<file path="src/rtl/i2c_seg_pkg.sv">
// Shared definitions for the I2C 7-segment target: FSM states, register map,
// control bit positions and the hex-to-segment table.
package i2c_seg_pkg;

    // Ordering matters: every state from ST_ADDR_ACK upward counts as busy.
    typedef enum logic [3:0] {
        ST_IDLE      = 4'd0,
        ST_ADDR      = 4'd1,
        ST_IGNORE    = 4'd2,
        ST_ADDR_ACK  = 4'd3,
        ST_PTR       = 4'd4,
        ST_PTR_ACK   = 4'd5,
        ST_WDATA     = 4'd6,
        ST_WDATA_ACK = 4'd7,
        ST_RDATA     = 4'd8,
        ST_RDATA_ACK = 4'd9
    } state_e;

    localparam int REG_RAW     = 0;
    localparam int REG_CTRL    = 1;
    localparam int REG_HEX     = 2;
    localparam int REG_SCRATCH = 3;

    localparam int CTRL_EN  = 0;
    localparam int CTRL_HEX = 1;

    // {g,f,e,d,c,b,a} patterns, entry 15 first down to entry 0.
    localparam logic [15:0][6:0] HEX_SEG_TABLE = {
        7'h71, 7'h79, 7'h5E, 7'h39, 7'h7C, 7'h77, 7'h6F, 7'h7F,
        7'h07, 7'h7D, 7'h6D, 7'h66, 7'h4F, 7'h5B, 7'h06, 7'h3F
    };

    function automatic logic is_busy(input state_e s);
        return (s >= ST_ADDR_ACK);
    endfunction

endpackage

</file>
<file path="src/rtl/seg_hex_decode.sv">
// Combinational hex digit to active-high {g..a} segment pattern.
module seg_hex_decode
    import i2c_seg_pkg::*;
(
    input  logic [3:0] i_digit,
    output logic [6:0] o_seg
);

    assign o_seg = HEX_SEG_TABLE[i_digit];

endmodule

</file>
<file path="src/rtl/i2c_seg_target.sv">
// I2C target with a small register file that selects the raw or hex-decoded
// pattern driven onto the 7-segment outputs.
module i2c_seg_target
    import i2c_seg_pkg::*;
#(
    parameter logic [6:0] DEV_ADDR = 7'h2A,
    parameter int         NUM_REGS = 4
) (
    input  logic       clk,
    input  logic       rst_n,
    input  logic       scl_in,
    input  logic       sda_in,
    output logic       sda_oe,
    output logic [7:0] seg_out,
    output logic       reg_wr,
    output logic       busy
);

    localparam int PTR_W = $clog2(NUM_REGS);

    logic             r_scl_meta, r_scl_sync, r_scl_prev;
    logic             r_sda_meta, r_sda_sync, r_sda_prev;
    logic             w_scl_rise, w_scl_fall, w_start, w_stop;
    state_e           r_state, w_state_nxt;
    logic [3:0]       r_cnt, w_cnt_nxt;
    logic [7:0]       r_shift, w_shift_nxt, w_byte, w_rd_byte;
    logic             r_sda_oe, w_oe_nxt, r_rw, w_rw_nxt, w_commit;
    logic             r_reg_wr, r_busy;
    logic [PTR_W-1:0] r_ptr, w_ptr_nxt;
    logic [7:0]       r_regs [NUM_REGS];
    logic [6:0]       w_hex_seg;
    logic [7:0]       r_seg, w_seg_nxt;

    // Synchronizers reset to SCL high / SDA low so leaving reset can never look like a START.
    always_ff @(posedge clk or negedge rst_n) begin
        if (!rst_n) begin
            r_scl_meta <= 1'b1;
            r_scl_sync <= 1'b1;
            r_scl_prev <= 1'b1;
            r_sda_meta <= 1'b0;
            r_sda_sync <= 1'b0;
            r_sda_prev <= 1'b0;
        end else begin
            r_scl_meta <= scl_in;
            r_scl_sync <= r_scl_meta;
            r_scl_prev <= r_scl_sync;
            r_sda_meta <= sda_in;
            r_sda_sync <= r_sda_meta;
            r_sda_prev <= r_sda_sync;
        end
    end

    assign w_scl_rise = r_scl_sync & ~r_scl_prev;
    assign w_scl_fall = ~r_scl_sync & r_scl_prev;
    assign w_start    = r_scl_sync & r_scl_prev & r_sda_prev & ~r_sda_sync;
    assign w_stop     = r_scl_sync & r_scl_prev & ~r_sda_prev & r_sda_sync;
    assign w_byte     = {r_shift[6:0], r_sda_sync};
    assign w_rd_byte  = r_regs[r_ptr];

    // Bus protocol next-state: sample on SCL rise, drive SDA on SCL fall.
    always_comb begin
        w_state_nxt = r_state;
        w_cnt_nxt   = r_cnt;
        w_shift_nxt = r_shift;
        w_oe_nxt    = r_sda_oe;
        w_ptr_nxt   = r_ptr;
        w_rw_nxt    = r_rw;
        w_commit    = 1'b0;
        if (w_start) begin
            w_state_nxt = ST_ADDR;
            w_cnt_nxt   = 4'd0;
            w_oe_nxt    = 1'b0;
        end else if (w_stop) begin
            w_state_nxt = ST_IDLE;
            w_oe_nxt    = 1'b0;
        end else if (w_scl_rise) begin
            case (r_state)
                ST_ADDR, ST_PTR, ST_WDATA: begin
                    w_shift_nxt = w_byte;
                    if (r_cnt == 4'd7) begin
                        w_cnt_nxt = 4'd0;
                        case (r_state)
                            ST_ADDR: begin
                                w_rw_nxt    = w_byte[0];
                                w_state_nxt = (w_byte[7:1] == DEV_ADDR) ? ST_ADDR_ACK : ST_IGNORE;
                            end
                            ST_PTR: begin
                                w_ptr_nxt   = w_byte[PTR_W-1:0];
                                w_state_nxt = ST_PTR_ACK;
                            end
                            default: begin
                                w_commit    = 1'b1;
                                w_ptr_nxt   = r_ptr + PTR_W'(1);
                                w_state_nxt = ST_WDATA_ACK;
                            end
                        endcase
                    end else begin
                        w_cnt_nxt = r_cnt + 4'd1;
                    end
                end
                ST_RDATA:     w_cnt_nxt = r_cnt + 4'd1;
                ST_RDATA_ACK: w_state_nxt = r_sda_sync ? ST_IGNORE : ST_RDATA_ACK;
                default:      w_cnt_nxt = r_cnt;
            endcase
        end else if (w_scl_fall) begin
            case (r_state)
                ST_ADDR_ACK, ST_PTR_ACK, ST_WDATA_ACK: begin
                    if (r_cnt == 4'd0) begin
                        w_oe_nxt  = 1'b1;
                        w_cnt_nxt = 4'd1;
                    end else begin
                        w_cnt_nxt = 4'd0;
                        w_oe_nxt  = 1'b0;
                        if (r_state == ST_ADDR_ACK && r_rw) begin
                            w_shift_nxt = w_rd_byte;
                            w_oe_nxt    = ~w_rd_byte[7];
                            w_state_nxt = ST_RDATA;
                        end else if (r_state == ST_ADDR_ACK) begin
                            w_state_nxt = ST_PTR;
                        end else begin
                            w_state_nxt = ST_WDATA;
                        end
                    end
                end
                ST_RDATA: begin
                    if (r_cnt == 4'd8) begin
                        w_oe_nxt    = 1'b0;
                        w_ptr_nxt   = r_ptr + PTR_W'(1);
                        w_state_nxt = ST_RDATA_ACK;
                    end else begin
                        w_shift_nxt = {r_shift[6:0], 1'b0};
                        w_oe_nxt    = ~r_shift[6];
                    end
                end
                ST_RDATA_ACK: begin
                    w_shift_nxt = w_rd_byte;
                    w_oe_nxt    = ~w_rd_byte[7];
                    w_cnt_nxt   = 4'd0;
                    w_state_nxt = ST_RDATA;
                end
                default: w_oe_nxt = r_sda_oe;
            endcase
        end else begin
            w_state_nxt = r_state;
        end
    end

    // Protocol state, shifter, pointer and status outputs.
    always_ff @(posedge clk or negedge rst_n) begin
        if (!rst_n) begin
            r_state  <= ST_IDLE;
            r_cnt    <= 4'd0;
            r_shift  <= 8'h00;
            r_sda_oe <= 1'b0;
            r_ptr    <= '0;
            r_rw     <= 1'b0;
            r_reg_wr <= 1'b0;
            r_busy   <= 1'b0;
        end else begin
            r_state  <= w_state_nxt;
            r_cnt    <= w_cnt_nxt;
            r_shift  <= w_shift_nxt;
            r_sda_oe <= w_oe_nxt;
            r_ptr    <= w_ptr_nxt;
            r_rw     <= w_rw_nxt;
            r_reg_wr <= w_commit;
            r_busy   <= is_busy(w_state_nxt);
        end
    end

    // Register file write port.
    always_ff @(posedge clk or negedge rst_n) begin
        if (!rst_n) begin
            for (int i = 0; i < NUM_REGS; i++) begin
                r_regs[i] <= 8'h00;
            end
        end else if (w_commit) begin
            r_regs[r_ptr] <= w_byte;
        end
    end

    seg_hex_decode u_hex (
        .i_digit (r_regs[REG_HEX][3:0]),
        .o_seg   (w_hex_seg)
    );

    // Display source selection.
    always_comb begin
        if (!r_regs[REG_CTRL][CTRL_EN]) begin
            w_seg_nxt = 8'h00;
        end else if (r_regs[REG_CTRL][CTRL_HEX]) begin
            w_seg_nxt = {r_regs[REG_HEX][4], w_hex_seg};
        end else begin
            w_seg_nxt = r_regs[REG_RAW];
        end
    end

    // Registered segment drive.
    always_ff @(posedge clk or negedge rst_n) begin
        if (!rst_n) begin
            r_seg <= 8'h00;
        end else begin
            r_seg <= w_seg_nxt;
        end
    end

    assign sda_oe  = r_sda_oe;
    assign seg_out = r_seg;
    assign reg_wr  = r_reg_wr;
    assign busy    = r_busy;

endmodule

</file>
<file path="config.mk">
export PLATFORM = ihp-sg13g2
export DESIGN_NAME = i2c_seg_target
export DESIGN_NICKNAME = d
export VERILOG_FILES = /design/src/rtl/i2c_seg_pkg.sv /design/src/rtl/seg_hex_decode.sv /design/src/rtl/i2c_seg_target.sv
export SDC_FILE = /design/constraint.sdc
export NUM_CORES = 1
export LEC_CHECK = 0
export ABC_AREA = 1
export BUFFER_PORTS_ARGS = -buffer_cell sg13g2_buf_4
export CAP_MARGIN = 25
export CORE_MARGIN = 22
export CORE_UTILIZATION = 30
export CTS_BUF_LIST = sg13g2_buf_8
export DETAILED_ROUTE_END_ITERATION = 10
export HOLD_SLACK_MARGIN = 0.1
export PLACE_DENSITY_LB_ADDON = 0.15
export RECOVER_POWER = 50
export SLEW_MARGIN = 20
export SYNTH_ARGS = -nofsm -noshare
export SYNTH_HDL_FRONTEND = slang
export SYNTH_SLANG_ARGS = --single-unit
</file>
<file path="constraint.sdc">
create_clock -name clk -period 2.89 [get_ports clk]
set_input_delay 0.1445 -clock clk [delete_from_list [all_inputs] [get_ports clk]]
set_output_delay 0.1445 -clock clk [all_outputs]
set_load 0.005 [all_outputs]
</file>
== Yosys cells after proc, flatten, opt, wreduce, memory -nomap -nowiden ==
Memories as Yosys holds them, arrays and structs flattened.
Index checks and enable logic that the tools add are counted.
Word-level totals
  word-level logic and storage cells: 140
  register bits after elaboration: 67
  output and inout bits: 11
  memory bits (read-only): 112
  memories kept: 1
Operators by class
  $add $sub $neg: 2
  reductions and logical operators: 19
  eq/ne operators: 20
  mux-type cells: 59
  $lt $le $gt $ge: 4
  bitwise operators: 16
Memories
  (name not given): words 16, width 7, read ports 1, clocked after Yosys merged registers in 0, wr ports 0, line seg_hex_decode.sv:9  | assign o_seg = HEX_SEG_TABLE[i_digit];
Operator list (number)
  4-bit 2-to-1 mux: 14
  7-bit 2-to-1 mux: 7
  8-bit 2-to-1 mux: 5
  32-bit bitwise mux: 1
  4-bit one-hot mux with 2 select lines: 3
  7-bit one-hot mux with 3 select lines: 1
  4-bit by 3-bit equality test with 1-bit output, second input constant: 5
  8-bit binary-select mux with 2-bit select: 1
  8-bit demux with 2-bit select: 1
  8-bit AND reduction: 2
  1-bit 2-to-1 mux: 15
  2-bit 2-to-1 mux: 7
  4-bit equality test, second input constant: 3
  4-bit one-hot mux with 3 select lines: 1
  3-bit != test, second input constant: 3
  1-bit inverter: 8
  4-bit nonzero test: 2
  1-bit bitwise AND: 7
  7-bit by 6-bit equality test with 1-bit output, second input constant: 1
  3-bit one-hot mux with 2 select lines: 1
  6-bit AND reduction: 1
  2-bit nonzero test: 3
  3-bit nonzero test: 2
  3-bit OR reduction: 2
  21 further kinds: 24

== Depth between registers and ports, before layout ==
Gate-level depths: netlist of the first run.
  depth after elaboration: 12
  mapped depth: 11
  depth with buffers taken out: 11

== Modules after synthesis ==
From an unflattened synthesis of the first run, not the netlist that was laid out.
Unflattened totals
  cell total of the unflattened synthesis: 410
  area, all modules: 6148.4 um^2
Modules (own cells, without submodules)
  i2c_seg_target: sequential area each 3282.2 um^2, instances 1, cells an instance 373, area each 5831.0 um^2
  seg_hex_decode: sequential area each 0.0 um^2, instances 1, cells an instance 37, area each 317.5 um^2

== Worst setup path before layout of the first run ==
OpenSTA, ideal clock, no wires.
  path kind: reg-to-reg
  from: reg r_state[0]
  to: reg r_shift[0]
  data arrival time: 0.953 ns
  period minus slack after synthesis: 1.081 ns
  required time: 2.762 ns
  cell stages (with the launch flop): 10
  slack: 1.809 ns
  path through: dfrbpq_1 > nand2_2 > nor2_2 > inv_2 > nor2_1 > nor2_1 > o21ai_1 > nand2_2 > buf_4 > o21ai_1
On the way
  word-level cells in the longest chain between the ends: 5
  elaborated cells between the ends (all ways): 20
Ends and longest elaborated chain
  start: declaration: line i2c_seg_target.sv:24  | state_e r_state, w_state_nxt;
  start signal: assignment: line i2c_seg_target.sv:160  | r_state <= w_state_nxt;
  4-bit by 2-bit equality test with 1-bit output / 4-bit by 3-bit equality test with 1-bit output (equally long branches): line i2c_seg_target.sv:106, i2c_seg_target.sv:114
  3-bit OR reduction: line i2c_seg_target.sv:106  | case (r_state)
  7-bit one-hot mux with 3 select lines: line i2c_seg_target.sv:106
  7-bit 2-to-1 mux: line i2c_seg_target.sv:105  | end else if (w_scl_fall) begin
  7-bit 2-to-1 mux: line i2c_seg_target.sv:76  | end else if (w_scl_rise) begin
  end signal: assignment: line i2c_seg_target.sv:162  | r_shift <= w_shift_nxt;
  end: declaration: line i2c_seg_target.sv:26  | logic [7:0] r_shift, w_shift_nxt, w_byte, w_rd_byte;
Parallel ways exist; a longest one is shown, timed or not. The select of a mux whose other input is x is not followed.
A chain may end at the register's enable or synchronous reset.

== Worst setup path after layout of the first run ==
  from: reg r_state[2]
  to: reg r_regs[11] in the netlist's numbering
On the way
  word-level cells in the longest chain between the ends: 8
  elaborated cells between the ends (all ways): 11
Ends and longest elaborated chain
  4-bit by 1-bit equality test with 1-bit output / 4-bit by 3-bit equality test with 1-bit output (equally long branches): line i2c_seg_target.sv:77, i2c_seg_target.sv:82
  2-bit OR reduction (no source line)
  1-bit 2-to-1 mux: line i2c_seg_target.sv:82  | case (r_state)
  1-bit 2-to-1 mux: line i2c_seg_target.sv:80  | if (r_cnt == 4'd7) begin
  1-bit 2-to-1 mux *: line i2c_seg_target.sv:77  | case (r_state)
  1-bit 2-to-1 mux *: line i2c_seg_target.sv:76
  1-bit 2-to-1 mux *: line i2c_seg_target.sv:73  | end else if (w_stop) begin
  1-bit 2-to-1 mux *: line i2c_seg_target.sv:69  | if (w_start) begin
  via w_commit: line i2c_seg_target.sv:27  | logic r_sda_oe, w_oe_nxt, r_rw, w_rw_nxt, w_commit;
  end signal: indexed assignment: line i2c_seg_target.sv:178  | r_regs[r_ptr] <= w_byte;
  end: declaration: line i2c_seg_target.sv:30  | logic [7:0] r_regs [NUM_REGS];
Mark *: on every way through the listed nets, which the timed path passes. The rest lies on a longest branch.

==> results.md, run 1 <==
- Root Buffer Master: buf_8
- Number of nets in the finished design: ~460
- HPWL Detailed: ~8.9 mm
- Avg Inst Size Synth: roughly 15 um^2
- Post-synthesis sequential area ratio: a little over half
- Inserted Clock Buffers: 17
- Worst path max stage delay: 230 ps
- Latest clock arrival within the worst-skew pair: about 230 ps
- Hold Fails Final Rpt: 0
- Worst slew pin tran: between 200 and 300 ps
- Hold Crit Class: reg2reg
- Most common cell after layout, fill and taps aside: nand2_1
- WL/cell: 24.8 um
- Mapped Area: 6160 um^2
- Max cap viols: 0
- Worst path required time: 2980 ps
- I/O Pins: 15
- Gate Count Post-Synth: 407
- Top cell type's share of synthesized area: 53.3%
- Reg2reg end: r_regs[11]
- Taps Inserted: 0
- Max frequency: just over 700 MHz
- Levels on crit path: 8
- Biggest area consumer among synthesized cells: dfrbpq_1
- Worst Path Max Fanout: 7
- Largest net degree at the start of global routing: 17
- Worst IR Drop VDD: 4.98 mV
- CP Launch Point: r_state[2]
- Final WL: ~12 mm
- Pwr/cell area: 343 nW/um^2
- RR Startpoint: r_state[2]
- Core footprint: about 20,000 um^2
- CP Cell Sequence: inv_4 -> nor3_2 -> inv_1 -> nor3_2 -> nand2_2 -> buf_1 -> buf_1 -> o21ai_1
- Setup-failing EPs final: 0
- Syn_nets: slightly above 400
- Vias in the first global route: 3,039
- Post-CTS setup buffer count: 0
- Library cells used by synthesis: 23
- Critical Path Sink Type: flop
- RSZ-0062 raised after global routing: false
- Final min period: roughly 1400 ps
- Antenna Cells: 0
- Failing checks: fanout limit
- Slowest CP cell: dfrbpq_1
- Maximum clock path buffer count: 2
- Critical path arrival: around 1500 ps
- Seq. cell area: about 3300 um^2
- Outcome: finished with violations
- Initial core utilization: 30.8%
- Area of the multi-input gates: between 2000 and 2500 um^2
- Crit path buf inv count: 4
- Layout area overhead: 12.5%
- Final Cycle Share: around 49%
- Site Rows: 37
- DR iter-0 viols: between 100 and 150
- Crit path max-delay family: simple AND/OR/NAND/NOR gates
- Nature of the critical path startpoint: flop
- # fillers: 1,306
- Congestion Overflow GR: 0
- Area contributors post-synth: dfrbpq_1 53%, o21ai_1 10%, nand2_1 9.5%
- H-tree depth: 4
- Worst setup path class: reg2reg
- Die area: about 35,000 um^2
- Most frequent cells in the layout: 81 x nand2_1, 70 x o21ai_1, 67 x dfrbpq_1, 48 x inv_1, 43 x nor2_1
- Die Y: 187 um
- DR vias/cell: around 6.2
- Initial antenna violation count: 0
- Max_slew headroom: about nine tenths
- Total track usage: around 4.7%
- R2R setup slack: about 1500 ps
- Fin Clk Skew: about 8 ps
- Non-filler instance count after layout: 471
- Number of remaining DRC errors: 0
- Pleak: approximately 840 nW
- Reg2Reg Depth: 8
- Power, Total: approximately 0.0024 W
- Placed Instances: roughly 440
- First-pass GRT wire length: around 19 mm
- Final RePlAce weighted congestion: between 0.4 and 0.5
- Clock sinks: 67
- Max-fanout violation count: 1
- Via count: between 2,000 and 3,000
- CTS tree: built
- Antenna-violating nets left: 0
- I/O Buffers: 14
- Setup Total Neg Slack: 0 ps
- Worst setup path endpoint: r_regs[11]
- Clk pin slew, worst setup/hold paths: roughly 30 ps
- Max-slew violation count: 0
- Synth warnings: 1
- Number of synthesized register bits: between 60 and 70
- DIE WIDTH: between 150 and 200 um
- Pre-Repair DR Iteration Count: 4
- Layout cell share with drive strength beyond 1: slightly below 9%
## registers in the layout, summed over array words and instances, names as in the netlist
signal,count
r_sda_prev,1
r_regs,32
sda_oe,1
r_ptr,2
r_sda_sync,1
r_scl_sync,1
r_scl_meta,1
r_shift,7
r_scl_prev,1
seg_out,8
r_state,4
busy,1
r_sda_meta,1
reg_wr,1
r_rw,1
r_cnt,4
## how the worst min path moves through the flow
stage / slack [ps] / start / cells past startpoint / end
after floorplan: 180 / sda_in / 0 / r_sda_meta
after global placement: 180 / r_scl_meta / 0 / r_scl_sync
after detailed placement: 180 / r_sda_meta / 0 / r_sda_sync
after CTS: 130 / rst_n / 1 / busy
after global routing: 200 / r_sda_meta / 0 / r_sda_sync
final: 190 / r_sda_meta / 0 / r_sda_sync
## cells in the mapped netlist
cell type / number
nand2_1: 81
o21ai_1: 70
dfrbpq_1: 67
nor2_1: 43
inv_1: 35
a21oi_1: 25
a22oi_1: 19
nor3_1: 9
buf_4: 8
nand2_2: 7
nand3_1: 7
nor2_2: 7
inv_4: 5
nand2b_1: 4
nand4_1: 4
and2_1: 3
buf_1: 3
nor2b_1: 3
nor3_2: 3
a221oi_1: 1
inv_2: 1
nand3b_1: 1
nor2b_2: 1
## cell type report
cell class | instances | area share, %
flip-flops and latches | 67 | 47.3
clock inverters | 13 | 1.02
repair buffers | 45 | 6.33
multi-input cells | 288 | 35.9
inverters | 41 | 3.64
clock buffers | 17 | 5.78
## timing repair
item,4_1_cts,5_1_grt
hold buffers,2,0
hold endpoints to repair,2,0
gates resized for setup,0,0
## where the power goes
| group | internal [W] | switching (W) |
|---|---|---|
| clock network | 0.000441 | 0.000276 |
| registers | 0.00134 | 0.0000381 |
| logic | 0.0000993 | 0.000186 |
## routing by layer
layer	routed length, um	up-vias	track usage, %
Metal1	-	1532	-
Metal2	5820	1347	10.6
Metal3	5680	41	8.43
Metal4	181	0	0.0378
Metal5	0	-	0
## through the flow
stage / setup WS [ps] / hold WS [ps] / utilization, % / area (um^2)
2_1_floorplan: 1810 / 177 / - / 6160
3_3_place_gp: 1490 / 184 / 32.2 / 6440
3_5_place_dp: 1470 / 184 / 32.2 / 6440
4_1_cts: 1460 / 130 / 34.7 / 6940
5_1_grt: 1320 / 196 / 34.7 / 6930
6_report: 1470 / 192 / 34.7 / 6930
## kinds of logic after synthesis
group	after synthesis	synth area share, %
AO/OA/AOI/OAI	115	17.6
buffers and inverters	52	6.33
AND/OR/NAND/NOR	173	22.8
flip-flops	67	53.3
No activity file was read; power rests on OpenSTA's default activity.
==> run 2, diff against run 1 <==
ABC_AREA = 0   (was 1)
clock period = 1.3 ns   (was 2.89 ns; I/O delays follow)
==> run 2 against run 1 <==
Effect of this change: the flow still finishes with violations (fanout limit); critical path type unchanged; synthesized area up 3.5%; synthesized cell count down 18%; count of clock-buffer cells in the layout unchanged; register-to-register slack worse by 1400 ps; sequential power up 120%; critical endpoint is now r_regs[20]; via count down 6.7%; first-iteration DRC count up 21%.
==> results.md, run 2 <==
- Outcome: finished with violations
- Failing checks: fanout limit
- Gate Count Post-Synth: 333 (-18%)
- Site Rows: 38 (+2.7%)
- Max-slew violation count: 0 (unchanged)
- Core footprint: 20,900 um^2 (+4.4%)
- Initial antenna violation count: 0 (unchanged)
- Final min period: 1230 ps (-190 ps)
- Largest net degree at the start of global routing: 17 (unchanged)
- I/O Pins: 15 (unchanged)
- Fin util: 36.3% (+1.6 points)
- Hold WS: 195 ps (+2.85 ps)
- WL/cell: 27.8 um (+12%)
- Critical path arrival: 1340 ps (-170 ps)
- Dpl cell area: 6950 um^2 (+8.0%)
- Biggest area consumer among synthesized cells: dfrbpq_1
- Final WL: 12.1 mm (+3.4%)
- Antenna Cells: 0 (unchanged)
- Nature of the critical path startpoint: flop
- Clock sinks: 67 (unchanged)
- Total track usage: 4.73% (+0.012 points)
- Compound-Gate Fraction of Synth Area: 8.81% (-8.8 points)
- Post-route cell area: 7580 um^2 (+9.3%)
- Layout cell share with drive strength beyond 1: 10.3% (+1.6 points)
- Root Buffer Master: buf_8
- Pleak: 869 nW (+3.1%)
- Number of synthesized register bits: 67 (unchanged)
- Worst path required time: 1410 ps (-1570 ps)
- Layout area overhead: 18.8%
- Taps Inserted: 0 (unchanged)
- Max_slew headroom: 87.6% (-1.7 points)
- Fraction of the mapped netlist area in simple logic gates: 15.9% (-7.0 points)
- Max cap viols: 0 (unchanged)
- DIE WIDTH: 190 um (+1.3%)
- Setup Total Neg Slack: 0 ps (unchanged)
- Clk pin slew, worst setup/hold paths: 30 ps (about the same)
- Largest family of logic cells by synthesized area: multiplexers
- # fillers: 1,327 (+1.6%)
- Number of remaining DRC errors: 0 (unchanged)
- Maximum clock path buffer count: 2 (unchanged)
- Most common cell in the synthesized netlist: dfrbpq_1
- Final RePlAce weighted congestion: 0.486 (+0.14%)
- Worst Path Max Fanout: 7 (unchanged)
- Seq. cell area: 3290 um^2 (+0.17%)
- DR iter-0 viols: 154 (+21%)
- RSZ-0062 raised after global routing: true
- Pwr/cell area: 709 nW/um^2 (+110%)
- Worst setup margin: 70.5 ps (-1400 ps)
- Die Y: 190 um (+1.3%)
- Setup-failing EPs final: 0 (unchanged)
- Fin Clk Skew: 5.09 ps (-2.84 ps)
- Max frequency: 813 MHz (+15%)
- Worst IR Drop VDD: 6.70 mV (+35%)
- Pre-CTS WS: 28.0 ps (-1440 ps)
- Area of the multi-input gates: 2850 um^2 (+15%)
- Congestion Overflow GR: 0 (unchanged)
- Initial core utilization: 30.5% (-0.26 points)
- Commonest cells in the synthesized netlist: 67 x dfrbpq_1, 49 x mux2_1, 29 x o21ai_1
- Hold Fails Final Rpt: 0 (unchanged)
- Top cell type's share of synthesized area: 51.5% (-1.8 points)
- Xor/xnor share of the synthesized area: 0.683% (+0.68 points)
- I/O Buffers: 14 (unchanged)
- Most frequent cells in the layout: 64 x dfrbpq_1, 64 x buf_1, 49 x mux2_1, 29 x o21ai_1, 26 x inv_1
- DR vias/cell: 6.26 (+0.97%)
- Worst slew pin tran: 310 ps (+42.5 ps)
- Max FFs per register: 32 (unchanged)
- HPWL Detailed: 8.93 mm (-0.21%)
- Antenna-violating nets left: 0 (unchanged)
- Most flop-heavy register: r_regs
- First-pass GRT wire length: 19.1 mm (+0.91%)
- Inserted Clock Buffers: 17 (unchanged)
- Hold Crit Class: reg2reg
- CTS tree: built
- Syn_nets: 337 (-18%)
- Max-fanout violation count: 1 (unchanged)
- H-tree depth: 4 (unchanged)
- Final Cycle Share: 94.6% (+45 points)
- Area contributors post-synth: dfrbpq_1 51%, mux2_1 14%, mux4_1 4.8%
- Via count: 2,723 (-6.7%)
- Avg Inst Size Synth: 19.2 um^2 (+27%)
- Synth warnings: 1 (unchanged)
- Latest clock arrival within the worst-skew pair: 230 ps (about the same)
- Mapped Area: 6380 um^2 (+3.5%)
- Mux share of post-synthesis cell area: 18.7% (+19 points)
- Pre-Repair DR Iteration Count: 4 (unchanged)
- Number of nets in the finished design: 428 (-7.8%)
- Library cells used by synthesis: 30 (+30%)
- Post-synth top flop: dfrbpq_1
- Post-synthesis sequential area ratio: 51.5% (-1.8 points)
- Die area: 36,000 um^2 (+2.7%)
- Critical Path Sink Type: flop
- Vias in the first global route: 2,900 (-4.6%)
- R2R setup slack: 70 ps (-1400 ps)
- Worst setup path class: reg2reg
==> run 2: path summary, 6_finish.rpt <==
kind / end / depth (start not counted) / startpoint
setup / recovery: r_regs[20] / 6 / r_state[3]
hold / removal: r_scl_sync / 0 / r_scl_meta
setup reg to reg: r_regs[20] / 6 / r_state[3]
hold reg to reg: r_scl_sync / 0 / r_scl_meta
max in group asynchronous: r_regs[0] / 4 / rst_n
min in group asynchronous: r_regs[20] / 2 / rst_n
==> run 2: per-stage QoR <==
stage / total power [W] / instances
2_1_floorplan: 0.00344 / 333
3_3_place_gp: 0.00374 / 396
3_5_place_dp: 0.00373 / 396
4_1_cts: 0.00535 / 429
5_1_grt: 0.00560 / 435
6_report: 0.00537 / 435
==> run 2: area by class of cell <==
class                      count  share of cell area, %
inverter                      14                   1.03
clock inverter                13                  0.934
clock buffer                  17                   5.29
timing repair buffer          93                   11.7
multi-input combinational    231                   37.7
sequential                    67                   43.4
==> run 2: what timing repair did <==
action,in CTS,in global routing
hold buffers,3,0
resized for setup,0,18
setup buffers,0,6
hold endpoints to repair,5,0
endpoints found under the setup margin,0,45
==> run 2: logic make-up (layout without fill, tap and decap cells) <==
| kind of cell | after synthesis | count (layout) |
|---|---|---|
| flip-flops | 67 | 67 |
| AND/OR/NAND/NOR | 114 | 114 |
| AO/OA/AOI/OAI | 57 | 57 |
| XOR/XNOR | 3 | 3 |
| buffers and inverters | 35 | 137 |
| multiplexers | 57 | 57 |
==> run 2: report_power, final <==
part	internal (W)	switching (W)	total [W]
combinational	0.000334	0.000420	0.000754
clock	0.000980	0.000623	0.00160
sequential	0.00296	0.0000577	0.00302
total	0.00427	0.00110	0.00537
==> run 2: critical path, stage by stage, from the launching register on <==
cell      delay (ps)
dfrbpq_1         210
inv_2             60
nand3_1          120
nor4_2           250
nand3_1          200
buf_8            140
mux2_1           140
==> run 2: routing by layer <==
| metal | vias up | track usage, % | routed length [um] |
|---|---|---|---|
| Metal5 | - | 0 | 0 |
| Metal4 | 0 | 0 | 163 |
| Metal3 | 29 | 7.76 | 5440 |
| Metal2 | 1256 | 11.6 | 6470 |
| Metal1 | 1438 | - | - |
==> run 3, diff against run 2 <==
CORE_ASPECT_RATIO = 2   (was not set)
==> run 3 against run 2 <==
Effect of this change: the run still ends with fanout limit unresolved; register-to-register slack gained 20 ps; sequential power is essentially flat; via count increased by 5.1%; combinational power increased by 1%; sequential share of layout area decreased by 0.39 points; sequential cell count unchanged.
==> results.md, run 3 (same netlist as run 2, synthesis figures left out) <==
- Outcome: finished with violations
- Failing checks: fanout limit
- Core footprint: 21,000 um^2 (+0.36%)
- Nature of the critical path startpoint: flop
- Initial antenna violation count: 0 (unchanged)
- Critical Path Sink Type: flop
- Pleak: 865 nW (-0.53%)
- DR vias/cell: 6.40 (+2.3%)
- Maximum clock path buffer count: 2 (unchanged)
- Total track usage: 5.42% (+0.69 points)
- Site Rows: 54 (+42%)
- Layout area overhead: 19.9%
- CTS tree: built
- Worst setup path class: reg2reg
- # fillers: 1,366 (+2.9%)
- Most frequent cells in the layout: 73 x buf_1, 63 x dfrbpq_1, 49 x mux2_1, 29 x o21ai_1, 26 x inv_1
- Pre-Repair DR Iteration Count: 4 (unchanged)
- Initial core utilization: 30.4% (-0.11 points)
- Root Buffer Master: buf_8
- Hold Crit Class: reg2reg
- CP Cell Sequence: buf_4 -> nor2b_1 -> nand2_1 -> a21oi_1 -> a221oi_1 -> nor2_2 -> mux2_1
- I/O Pins: 15 (unchanged)
- Final RePlAce weighted congestion: 0.484 (-0.35%)
- Worst path max stage delay: 230 ps (-20 ps)
- Max cap viols: 0 (unchanged)
- Pwr/cell area: 703 nW/um^2 (-0.84%)
- Via count: 2,863 (+5.1%)
- Most flop-heavy register: r_regs
- Worst Path Max Fanout: 7 (unchanged)
- Worst slew pin tran: 244 ps (-65.4 ps)
- I/O Buffers: 14 (unchanged)
- Critical path arrival: 1320 ps (-20 ps)
- DR iter-0 viols: 200 (+30%)
- Max_slew headroom: 90.3% (+2.6 points)
- Max-fanout violation count: 1 (unchanged)
- Final Cycle Share: 93.3% (-1.3 points)
- Clock sinks: 67 (unchanged)
- WL/cell: 30.8 um (+11%)
- Inserted Clock Buffers: 17 (unchanged)
- Latest clock arrival within the worst-skew pair: 220 ps (about the same)
- Final min period: 1210 ps (-16.7 ps)
- Seq. cell area: 3290 um^2 (about the same)
- DIE WIDTH: 147 um (-22%)
- Antenna Cells: 0 (unchanged)
- Layout cell share with drive strength beyond 1: 10.3% (-0.054 points)
- Largest net degree at the start of global routing: 17 (unchanged)
- Number of nets in the finished design: 440 (+2.8%)
- Die Y: 250 um (+32%)
- Most common cell after layout, fill and taps aside: buf_1
- First-pass GRT wire length: 20.7 mm (+8.4%)
- Congestion Overflow GR: 0 (unchanged)
- Crit path max-delay family: simple AND/OR/NAND/NOR gates
- Fin Clk Skew: 3.16 ps (-1.93 ps)
- Taps Inserted: 0 (unchanged)
- Crit path buf inv count: 1 (-1)
- Final WL: 13.8 mm (+14%)
- Number of remaining DRC errors: 0 (unchanged)
- Area of the multi-input gates: 2840 um^2 (-0.44%)
- Die area: 36,800 um^2 (+2.2%)
- Max-slew violation count: 0 (unchanged)
- Slowest CP cell: nor2_2
- Worst IR Drop VDD: 8.15 mV (+22%)
- Hold Fails Final Rpt: 0 (unchanged)
- Setup Total Neg Slack: 0 ps (unchanged)
- Max frequency: 825 MHz (+1.4%)
- Non-filler instance count after layout: 447 (+2.8%)
- Fin util: 36.5% (+0.21 points)
- Max FFs per register: 32 (unchanged)
- Clk pin slew, worst setup/hold paths: 30 ps (about the same)
- Placed Instances: 408 (+3.0%)
- Antenna-violating nets left: 0 (unchanged)
- Vias in the first global route: 2,741 (-5.5%)
- Worst path required time: 1410 ps (about the same)
- HPWL Detailed: 11.0 mm (+23%)
- Setup-failing EPs final: 0 (unchanged)
- H-tree depth: 4 (unchanged)
-- run 3: cell types whose count changed in the layout (fill, tap and decap cells not counted), sizes merged --
cell,delta
buf,+12
-- run 3: final timing paths --
kind / cells after the start / endpoint / slack, ps / start
min in group asynchronous: 2 / r_regs[11] / 550 / rst_n
worst min-delay path: 0 / r_sda_sync / 190 / r_sda_meta
max in group asynchronous: 4 / r_scl_prev / 180 / rst_n
worst min register to register: 0 / r_sda_sync / 190 / r_sda_meta
worst max-delay path: 7 / r_shift[5] / 90 / r_state[0]
worst max register to register: 7 / r_shift[5] / 90 / r_state[0]
-- run 3: routing by layer --
| metal | track usage (%) | wire, um | vias up |
|---|---|---|---|
| Metal2 | 17.1 | 8480 | 1293 |
| Metal1 | - | - | 1458 |
| Metal5 | 0 | 0 | - |
| Metal4 | 0.814 | 1310 | 0 |
| Metal3 | 5.37 | 3970 | 112 |
-- run 3: what timing repair did --
item                                   CTS  global route
setup buffers                            0             6
pin swaps                                0             6
setup endpoints to repair                1            49
gates resized for setup                  1            13
hold buffers                             3             0
endpoints found under the hold margin    5             0
-- run 3: layout make-up --
cell class | count | share of cell area (%)
sequential | 67 | 43.0
timing repair buffer | 105 | 12.7
inverter | 14 | 1.02
multi-input combinational | 231 | 37.1
clock inverter | 13 | 0.925
clock buffer | 17 | 5.24
-- run 3: where the power goes --
group / internal (W) / total, W / switching, W
registers: 0.00296 / 0.00302 / 0.0000605
clock network: 0.000980 / 0.00159 / 0.000613
logic: 0.000329 / 0.000764 / 0.000435
total: 0.00427 / 0.00538 / 0.00111
-- run 3: through the flow --
step | area, um^2 | setup WS (ps) | power [W] | hold slack (ps)
3_5_place_dp | 7050 | -23.7 | 0.00376 | 158
4_1_cts | 7570 | 0.661 | 0.00538 | 196
5_1_grt | 7650 | -3.01 | 0.00560 | 201
2_1_floorplan | 6380 | 106 | 0.00344 | 97.2
3_3_place_gp | 7050 | -32.8 | 0.00376 | 158
6_report | 7650 | 87.2 | 0.00538 | 193
-- run 3: worst register-to-register path: stages (launching register included) --
cell	delay (ps)
dfrbpq_2	200
buf_4	100
nor2b_1	90
nand2_1	80
a21oi_1	90
a221oi_1	90
nor2_2	230
mux2_1	210
